**src/rtl/interrupt_controller.sv**
```systemverilog
// Four-source interrupt controller: rising-edge pending capture, mask, fixed
// lowest-index priority, and a one-shot ISR entry request held until RETI.
module interrupt_controller #(
  parameter logic [5:0]  RETI_OP  = 6'b011110,
  parameter logic [15:0] ISR_BASE = 16'hF000
) (
  input  logic        clk,
  input  logic        reset,
  input  logic [3:0]  irq_in,
  input  logic        mask_we,
  input  logic [3:0]  mask_data,
  input  logic        int_en,
  input  logic [5:0]  op,
  input  logic        pc_mux_sel,
  output logic        interrupt,
  output logic [1:0]  irq_id,
  output logic [15:0] isr_addr,
  output logic        in_service,
  output logic [3:0]  pending,
  output logic [1:0]  state_o
);

  typedef enum logic [1:0] {
    IDLE    = 2'd0,
    ISSUE   = 2'd1,
    SERVICE = 2'd2
  } state_t;

  state_t      state_q, state_d;
  logic [3:0]  irq_q;
  logic [3:0]  pending_q, pending_d;
  logic [3:0]  mask_q, mask_d;
  logic [1:0]  irq_id_q, irq_id_d;
  logic [3:0]  rise;
  logic [3:0]  eligible;
  logic [3:0]  clr;
  logic [1:0]  win_id;

  assign rise     = irq_in & ~irq_q;
  assign eligible = pending_q & mask_q;
  assign mask_d   = mask_we ? mask_data : mask_q;

  always_comb begin
    win_id = 2'd0;
    for (int i = 3; i >= 0; i--) begin
      if (eligible[i]) win_id = 2'(i);
    end
  end

  // interrupt is a fire-and-forget strobe: the jump control block has no
  // ready/ack; it must act in the single cycle interrupt is high.
  always_comb begin
    state_d  = state_q;
    irq_id_d = irq_id_q;
    clr      = 4'b0000;
    unique case (state_q)
      IDLE: begin
        if (int_en && (|eligible) && !pc_mux_sel) begin
          state_d  = ISSUE;
          irq_id_d = win_id;
        end
      end
      ISSUE: begin
        clr[irq_id_q] = 1'b1;
        state_d       = SERVICE;
      end
      SERVICE: begin
        if (op == RETI_OP) state_d = IDLE;
      end
      default: state_d = IDLE;
    endcase
  end

  // A coinciding new edge on the cleared source wins over the clear.
  assign pending_d = (pending_q & ~clr) | rise;

  always_ff @(posedge clk) begin
    if (reset) begin
      state_q   <= IDLE;
      irq_q     <= 4'b0000;
      pending_q <= 4'b0000;
      mask_q    <= 4'b0000;
      irq_id_q  <= 2'd0;
    end else begin
      state_q   <= state_d;
      irq_q     <= irq_in;
      pending_q <= pending_d;
      mask_q    <= mask_d;
      irq_id_q  <= irq_id_d;
    end
  end

  // Gated by reset so an abandoned ISSUE cycle never leaks a pulse.
  assign interrupt  = (state_q == ISSUE) && !reset;
  assign in_service = (state_q != IDLE);
  assign irq_id     = irq_id_q;
  assign isr_addr   = ISR_BASE + {12'b0, irq_id_q, 2'b00};
  assign pending    = pending_q;
  assign state_o    = state_q;

endmodule

```
**config.mk**
```make
export PLATFORM = asap7
export DESIGN_NAME = interrupt_controller
export DESIGN_NICKNAME = d
export VERILOG_FILES = /design/src/rtl/interrupt_controller.sv
export SDC_FILE = /design/constraint.sdc
export NUM_CORES = 1
export LEC_CHECK = 0
export BUFFER_PORTS_ARGS = -buffer_cell BUFx3_ASAP7_75t_R
export CAP_MARGIN = 5
export CORE_MARGIN = 0.75
export CORE_UTILIZATION = 49
export CORNER = WC
export CTS_BUF_LIST = BUFx4_ASAP7_75t_R BUFx8_ASAP7_75t_R
export DETAILED_ROUTE_END_ITERATION = 7
export HOLD_SLACK_MARGIN = 15.0
export PLACE_DENSITY = 0.82
export SKIP_LAST_GASP = 1
export SYNTH_ARGS = -nofsm -noshare
export SYNTH_HDL_FRONTEND = slang
export SYNTH_SLANG_ARGS = --single-unit
```
**constraint.sdc**
```tcl
# times in ps, capacitances in fF
create_clock -name clk -period 315 [get_ports clk]
set_input_delay 31.5 -clock clk [delete_from_list [all_inputs] [get_ports clk]]
set_output_delay 31.5 -clock clk [all_outputs]
set_load 0.5 [all_outputs]
```
# Word-level counts from Yosys, hierarchy flattened
# Index checks and enable logic that the tools add are counted.
# Widths: inputs -> output; s select.
[word_totals]
reg_bits = 16
input_bits = 19
word_cells = 40
[op_classes]
reduce_logical = 11
muxes = 10
eq_ne = 5
n_lt_le_gt_ge = 2
bitwise = 6
n_addsub = 1
[ops]
columns = ["cell", "count"]
rows = [
  ["$add 13x5->14 const A", 1],
  ["$and 4x4->4", 3],
  ["$mux 2", 6],
  ["$not 4->4", 2],
  ["$eq 6x5->1 const B", 1],
  ["$pmux 2 s3", 1],
  ["$logic_and 1x1->1", 4],
  ["$mux 4", 1],
  ["$ne 2x2->1 const B", 2],
  ["$or 4x4->4", 1],
  ["$reduce_and 2->1", 2],
  ["$reduce_or 4->1", 1],
  ["$lt 2x3->1 const B", 1],
  ["$demux 1 s2", 1],
  ["$eq 2x1->1 const B", 1],
  ["$eq 2x2->1 const B", 1],
  ["$ge 2x1->1 const B", 1],
  ["$logic_not 1->1", 2],
  ["$logic_not 2->1", 1],
  ["$reduce_bool 2->1", 1],
  ["$mux 1", 1],
]

# Longest topological paths before layout
# Gate-level depths: netlist of run 1.
[depth]
depth_word = 8
mapped_depth = 5
mapped_depth_nobuf = 4

# Worst setup path before layout of run 1
# No wires, ideal clock.
[synth_path]
path_kind = "register to register"
startpoint = "reg state_q[0] (netlist: state_o[0])"
endpoint = "reg irq_id_q[0] (netlist: irq_id[0])"
n_path_buf = 1
setup_ps = 26.8
arrival_time_ps = 264.7
path_stages_with_launch = 5
path_slack_ps = 23.4
path_cell_list = "DFFHQNx1 -> AND4x1 -> AO21x1 -> OA211x2 -> BUFx6f"
[synth_via]
elab_chain_cells = 2
[synth_rtl]
columns = ["element", "line_no", "rtl"]
rows = [
  ["start, declared", "29", "state_t state_q, state_d;"],
  ["start signal, assigned", "85", "state_q <= state_d;"],
  ["$logic_not 2->1", "56", "unique case (state_q)"],
  ["$reduce_and 2->1 (no line)", "--", ""],
  ["end signal, assigned", "89", "irq_id_q <= irq_id_d;"],
  ["end, declared", "33", "logic [1:0] irq_id_q, irq_id_d;"],
]
# No other way between the ends.
# A chain may end at the register's enable or synchronous reset.

# Worst setup path in the final report of run 1
[layout_path]
startpoint = "reg mask_q[3]"
endpoint = "reg irq_id_q[1] (netlist: irq_id[1])"
[layout_via]
elab_chain_cells = 5
[layout_rtl]
columns = ["element", "line_no", "rtl"]
rows = [
  ["start, declared", "32", "logic [3:0] mask_q, mask_d;"],
  ["start signal, assigned", "88", "mask_q <= mask_d;"],
  ["$and 4x4->4 (*)", "40", "assign eligible = pending_q & mask_q;"],
  ["$mux 2 or $reduce_or 4->1 (tied branches)", "46, 58", ""],
  ["$mux 2 or $logic_and 1x1->1 (tied branches) (2 in a row)", "46, 58", ""],
  ["$mux 2 or $reduce_and 2->1 (tied branches)", "--", ""],
]
# Every way passes the cells marked *; elsewhere a longest branch is shown, timed or not.

==> results of run 1 <==
power groups by stage:
| stage | combinational (mW) | clock (mW) | sequential (mW) |
|---|---|---|---|
| 2_1_floorplan | 0.0141 | 0 | 0.0539 |
| 3_3_place_gp | 0.0186 | 0 | 0.0541 |
| 3_5_place_dp | 0.0187 | 0 | 0.0542 |
| 4_1_cts | 0.0217 | 0.0275 | 0.0524 |
| 5_1_grt | 0.0246 | 0.0295 | 0.0524 |
| 6_report | 0.0231 | 0.0271 | 0.0522 |
per-layer routing:
| metal | track usage, % | wire [um] |
|---|---|---|
| M3 | 13.5 | 100 |
| M2 | 13.2 | 82 |
| M4 | 3.43 | 26 |
| M7 | 0 | 0 |
| M5 | 3.66 | 15 |
| M6 | 0 | 0 |
layout by cell type (no fill, tap or decap), types with 4 or more instances in the layout:
cell and instances:
OA211x2 5, TIELOx1 10, BUFx2 27, INVx1 12, DFFHQNx1 16, INVx2 4
AND3x1 4, NAND2x1 7, AND2x2 6, BUFx3 30, TIEHIx1 4, AO21x1 4
sequential cells by signal (all words and copies together), names as in the netlist:
register  flops
irq_q         4
mask_q        4
state_o       2
pending       4
irq_id        2
synth_stat cells (2+ instances only):
| cell | number | share of area [%] |
|---|---|---|
| DFFHQNx1 | 16 | 38 |
| AND2x2 | 6 | 4.3 |
| OR4x1 | 3 | 2.5 |
| INVx3 | 2 | 1.2 |
| INVx1 | 12 | 4.3 |
| NAND2x1 | 7 | 5.0 |
| BUFx6f | 2 | 2.4 |
| AND3x1 | 4 | 2.9 |
| BUFx2 | 21 | 12 |
| INVx2 | 4 | 1.9 |
| AO21x1 | 4 | 2.9 |
| AOI21x1 | 3 | 2.9 |
| OA211x2 | 5 | 4.8 |
| AO22x1 | 2 | 2.1 |
| AND4x1 | 3 | 2.5 |
worst max path at each step:
stage / startpoint / depth (start not counted) / endpoint / slack (ps)
2_1_floorplan: state_o[0]$_SDFFE_PP0P_ / 4 / irq_id[0]$_SDFFE_PP0P_ / 23
3_3_place_gp: pending[2]$_SDFF_PP0_ / 4 / irq_id[1]$_SDFFE_PP0P_ / 27
3_5_place_dp: pending[2]$_SDFF_PP0_ / 4 / irq_id[1]$_SDFFE_PP0P_ / 23
4_1_cts: mask_q[3]$_SDFFE_PP0P_ / 5 / state_o[0]$_SDFFE_PP0P_ / 8
5_1_grt: pending[1]$_SDFF_PP0_ / 5 / state_o[0]$_SDFFE_PP0P_ / 2
6_report: mask_q[3]$_SDFFE_PP0P_ / 5 / irq_id[1]$_SDFFE_PP0P_ / 11
final cells by class:
type	count	area [sq um]	share of cell area, %
multi-input combinational	46	4.78	28.3
sequential	16	4.67	27.6
timing repair buffer	57	4.59	27.2
tap	36	1.05	6.21
inverter	18	0.904	5.34
tie	14	0.612	3.62
clock buffer	3	0.306	1.81
kinds of logic (layout without fill, tap and decap cells):
logic type	count (synthesis)	after routing	share of synthesized area, %
buf+inv	41	78	22.2
simple gates	26	26	19.7
compound gates	20	20	19.3
flops	16	16	38.0
other cells	2	14	0.713
metrics by stage:
| stage | utilization [%] | hold slack [ps] | std cells | cell area (sq um) |
|---|---|---|---|---|
| 2_1_floorplan | - | 22.8 | 117 | 12.8 |
| 3_3_place_gp | 61.8 | 56.4 | 164 | 14.9 |
| 3_5_place_dp | 61.8 | 55.8 | 164 | 14.9 |
| 4_1_cts | 68.2 | 16.9 | 184 | 16.5 |
| 5_1_grt | 70.0 | 14.9 | 190 | 16.9 |
| 6_report | 70.0 | 17.1 | 190 | 16.9 |
tightest hold or removal path: stages:
cell and delay, ps:
BUFx2 23, BUFx3 25, AND2x2 29
timing repair:
action                                  4_1_cts  5_1_grt
endpoints found under the hold margin        13        0
setup buffers                                 2        6
hold buffers                                 15        0
endpoints found under the setup margin        1        1
==> results.yml, run 1 <==
sta:
  fin_crit_ps: 304
  finClkSkew_ps: 3.86
  fin_crit_sh_pct: 96.5
  drv_slew: 0
  rsz0062_at_grt: "false"
  slew_headroom_pct: 70.2
  max_clock_freq_mhz: 3290
  worstMarginPinSlew_ps: 95.2
  tns_ps: 0
  timing_hold_violations_final: 0
  setup_viol: 0
  fin_ws_ps: 11.0
detailed_routing:
  route.detailed.drc: 0
  antenna_left: 0
  wl_per_cell_um: 1.18
  via_count: 969
  drtIter0Drc: 27
  drt-vias-per-instance: 5.10
  dr.pass1.iters: 2
  drt_wl_total_um: 224
placed_design:
  io_buffers: 30
  dpl.hpwl_um: 176
  dp_slack_ps: 22.8
  gp_congestion: 0.475
critical_path:
  start_kind: "flop"
  cp.buffers_inverters: 2
  slowest_delay_ps: 89
  path_cells: "BUFx2 -> OA22x2 -> OR4x1 -> AO221x2 -> INVx2"
  crit_fanout: 3
  cp_slowest_cell: "DFFHQNx1"
  worstSetupPathType: "reg -> reg"
  worstSetupEndpointType: "flop"
  crit_family: "compound AO/OA/AOI/OAI gates"
  worst-r2r-cell-count: 5
  reg2reg_setup_slack_ps: 11
  arrival_ps: 359
  r2r-end: "irq_id[1]$_SDFFE_PP0P_"
  required_ps: 370
  worstReg2RegStart: "mask_q[3]$_SDFFE_PP0P_"
synthesis:
  synth_seq_cells: 16
  yosys.cell_types.count: 26
  synthFlopType: "DFFHQNx1"
  syn_area_sq_um: 12.3
  ys_warn_count: 1
  synthCells: 105
  syn_area_per_cell_sq_um: 0.117
  async_flop_share_pct: 0
  ys_seq_area_share_pct: 38.0
die:
  start_util_pct: 50.8
  die_w_um: 6.50
  die_height_um: 6.50
  core_area_sq_um: 24.1
  dieArea_sq_um: 42.3
  core.rowCount: 18
  ios: 45
worst_hold_path:
  hp-start: "irq_in[1]"
  whs_endpoint: "irq_q[1]$_SDFF_PP0_"
  hp-class: "in -> reg"
  hold_path_depth: 3
grt:
  grt_pass1_wl_um: 375
  grt_remaining_overflow: 0
  grt_max_degree: 9
  grt_usage_pct: 6.88
  grt_pass1_vias: 953
outcome:
  run_status: "finished, final reports clean"
finish:
  syn2layout_area_growth_pct: 37.9
  drive_gt1_share_pct: 53.2
  nets: 175
  nFillCells: 149
  antenna_cells: 0
pwr:
  p_clk_share_pct: 26.5
  p_leak_nw: 210
  irDropWorstVdd_uv: 3680
  switching_share_pct: 23.9
  combPwrFrac_pct: 22.6
  power_mw: 0.102
  power.switching_mw: 0.0245
  powerDensity_nw_per_um2: 6060
  seq_power_share_pct: 51.0
  intPower_mw: 0.0777
clock_network:
  cts_max_level: 1
  clockBufferDepth: 2
  cts_resized: 0
  cts_inserted_buffers: 3
  cts_tree: "built"
  clk_latency_ps: 71
  cts.sinks: 16
  clk_pin_slew_ps: 27
  root_buffer: "BUFx4"
flow_run:
  drv_cap: 0
Note: power is estimated with default switching activity, not from simulation.
==> inputs of run 2 (changes only) <==
CORE_UTILIZATION = 44   (was 49)
PLACE_DENSITY = 0.78   (was 0.82)
clock period = 270 ps   (was 315 ps; I/O delays follow)
==> results.yml, run 2 (synthesis results as in run 1) <==
grt:
  grt_util_m3_pct: 14.9
  use_m4_pct: 4.27
  grtUsagem2_pct: 14.5
  grt_remaining_overflow: 0
  grt_pass1_wl_um: 414
  grt_max_degree: 9
  grt_pass1_vias: 1047
  busiest_layer: "M3"
  grt_usage_pct: 7.43
placed_design:
  gp_congestion: 0.476
  dpl.hpwl_um: 196
  io_buffers: 30
  dpl.cell_count: 179
die:
  die_w_um: 6.78
  core.rowCount: 19
  ios: 45
  dieArea_sq_um: 45.9
  die_height_um: 6.78
  core_area_sq_um: 26.9
  start_util_pct: 45.6
clock_network:
  clk_latency_ps: 71
  cts_inserted_buffers: 3
  cts_max_level: 1
  clockBufferDepth: 2
  cts.sinks: 16
  cts_tree: "built"
  clk_pin_slew_ps: 28
  root_buffer: "BUFx4"
outcome:
  violations: "negative setup slack"
  run_status: "finished with violations"
critical_path:
  worstSetupPathType: "reg -> out"
  required_ps: 243
  cp_slowest_cell: "DFFHQNx1"
  crit_top_cell: "BUFx3"
  path_cells: "BUFx3 -> INVx3 -> AND3x1 -> BUFx3"
  worstSetupEndpointType: "output port"
  arrival_ps: 277
  slowest_delay_ps: 87
  crit_fanout: 3
  worst-r2r-cell-count: 5
  start_kind: "flop"
  reg2reg_setup_slack_ps: -27
pwr:
  powerDensity_nw_per_um2: 6670
  p_leak_nw: 267
  power_mw: 0.125
  irDropWorstVdd_uv: 4450
detailed_routing:
  antenna_left: 0
  wl_per_cell_um: 1.24
  drtIter0Drc: 2
  drt-vias-per-instance: 5.17
  route.detailed.drc: 0
  drt_wl_total_um: 256
  via_count: 1065
  dr.pass1.iters: 2
sta:
  finClkSkew_ps: 3.17
  setup_viol: 9
  max_clock_freq_mhz: 3290
  worstMarginPinSlew_ps: 93.4
  rsz0062_at_grt: "true"
  fin_crit_ps: 304
  fin_ws_ps: -33.6
  fin_crit_sh_pct: 112
  drv_slew: 0
  slew_headroom_pct: 70.8
  timing_hold_violations_final: 0
worst_hold_path:
  hp-class: "in -> reg"
  hold_path_depth: 4
finish:
  antenna_cells: 0
  nets: 189
  nFillCells: 150
  drive_gt1_share_pct: 58.3
  syn2layout_area_growth_pct: 52.8
  mostFrequentLayoutCells: "BUFx2, BUFx3, DFFHQNx1, INVx1, TIELOx1"
  fin_cells: 206
flow_run:
  drv_cap: 0
run 2: changes by cell type in the layout (fill, tap and decap cells not counted), sizes merged:
cell / change
BUF: +14
run 2: layer usage:
metal	wire (um)	part of all wire, %
M5	12	4.7
M2	85	33
M6	0	0
M3	121	47
M4	37	14
M7	0	0
run 2: final timing paths:
kind / startpoint / to
worst min register to register: irq_q[0]$_SDFF_PP0_ / pending[0]$_SDFF_PP0_
worst max-delay path: state_o[0]$_SDFFE_PP0P_ / interrupt
worst max register to register: state_o[0]$_SDFFE_PP0P_ / pending[2]$_SDFF_PP0_
worst min-delay path: irq_in[1] / pending[1]$_SDFF_PP0_
run 2: worst max-delay path, delay by kind of cell (launching register included):
kind,cells,cell delay [ps]
buf+inv,3,79
flops,1,87
simple gates,1,40
run 2: area by class of cell:
class                   count  area (sq um)  area share (%)
clock buffers               3         0.306            1.63
multi-input cells          46          4.78            25.5
well taps                  38          1.11            5.91
tie cells                  14         0.612            3.27
repair buffers             71          6.28            33.5
inverters                  18         0.977            5.21
flip-flops and latches     16          4.67            24.9
run 2: power breakdown:
part / leakage, nW / internal (mW) / total (mW) / switching (mW)
Combinational: 218 / 0.0205 / 0.0324 / 0.0117
Sequential: 44.8 / 0.0584 / 0.0608 / 0.00237
Clock: 4.95 / 0.0157 / 0.0317 / 0.0160
Total: 267 / 0.0946 / 0.125 / 0.0301
run 2: what timing repair did:
item | CTS | global route
hold buffers | 16 | 0
setup buffers | 6 | 2
pin swaps | 6 | 0
endpoints found under the setup margin | 11 | 15
gates resized for setup | 8 | 11
hold endpoints to repair | 15 | 0
run 2: metrics by stage:
step | util (%) | setup WS [ps] | cell area (sq um) | TNS (ps) | hold WS (ps)
global route | 69.7 | -43.8 | 18.7 | -269 | 15.1
CTS | 67.6 | -26.7 | 18.2 | -137 | 15.0
floorplan | - | -21.3 | 12.8 | -36.5 | 18.3
global placement | 59.4 | -16.0 | 16.0 | -35.1 | 51.4
detailed placement | 59.4 | -13.5 | 16.0 | -48.3 | 51.5
finish | 69.7 | -33.6 | 18.7 | -183 | 13.6
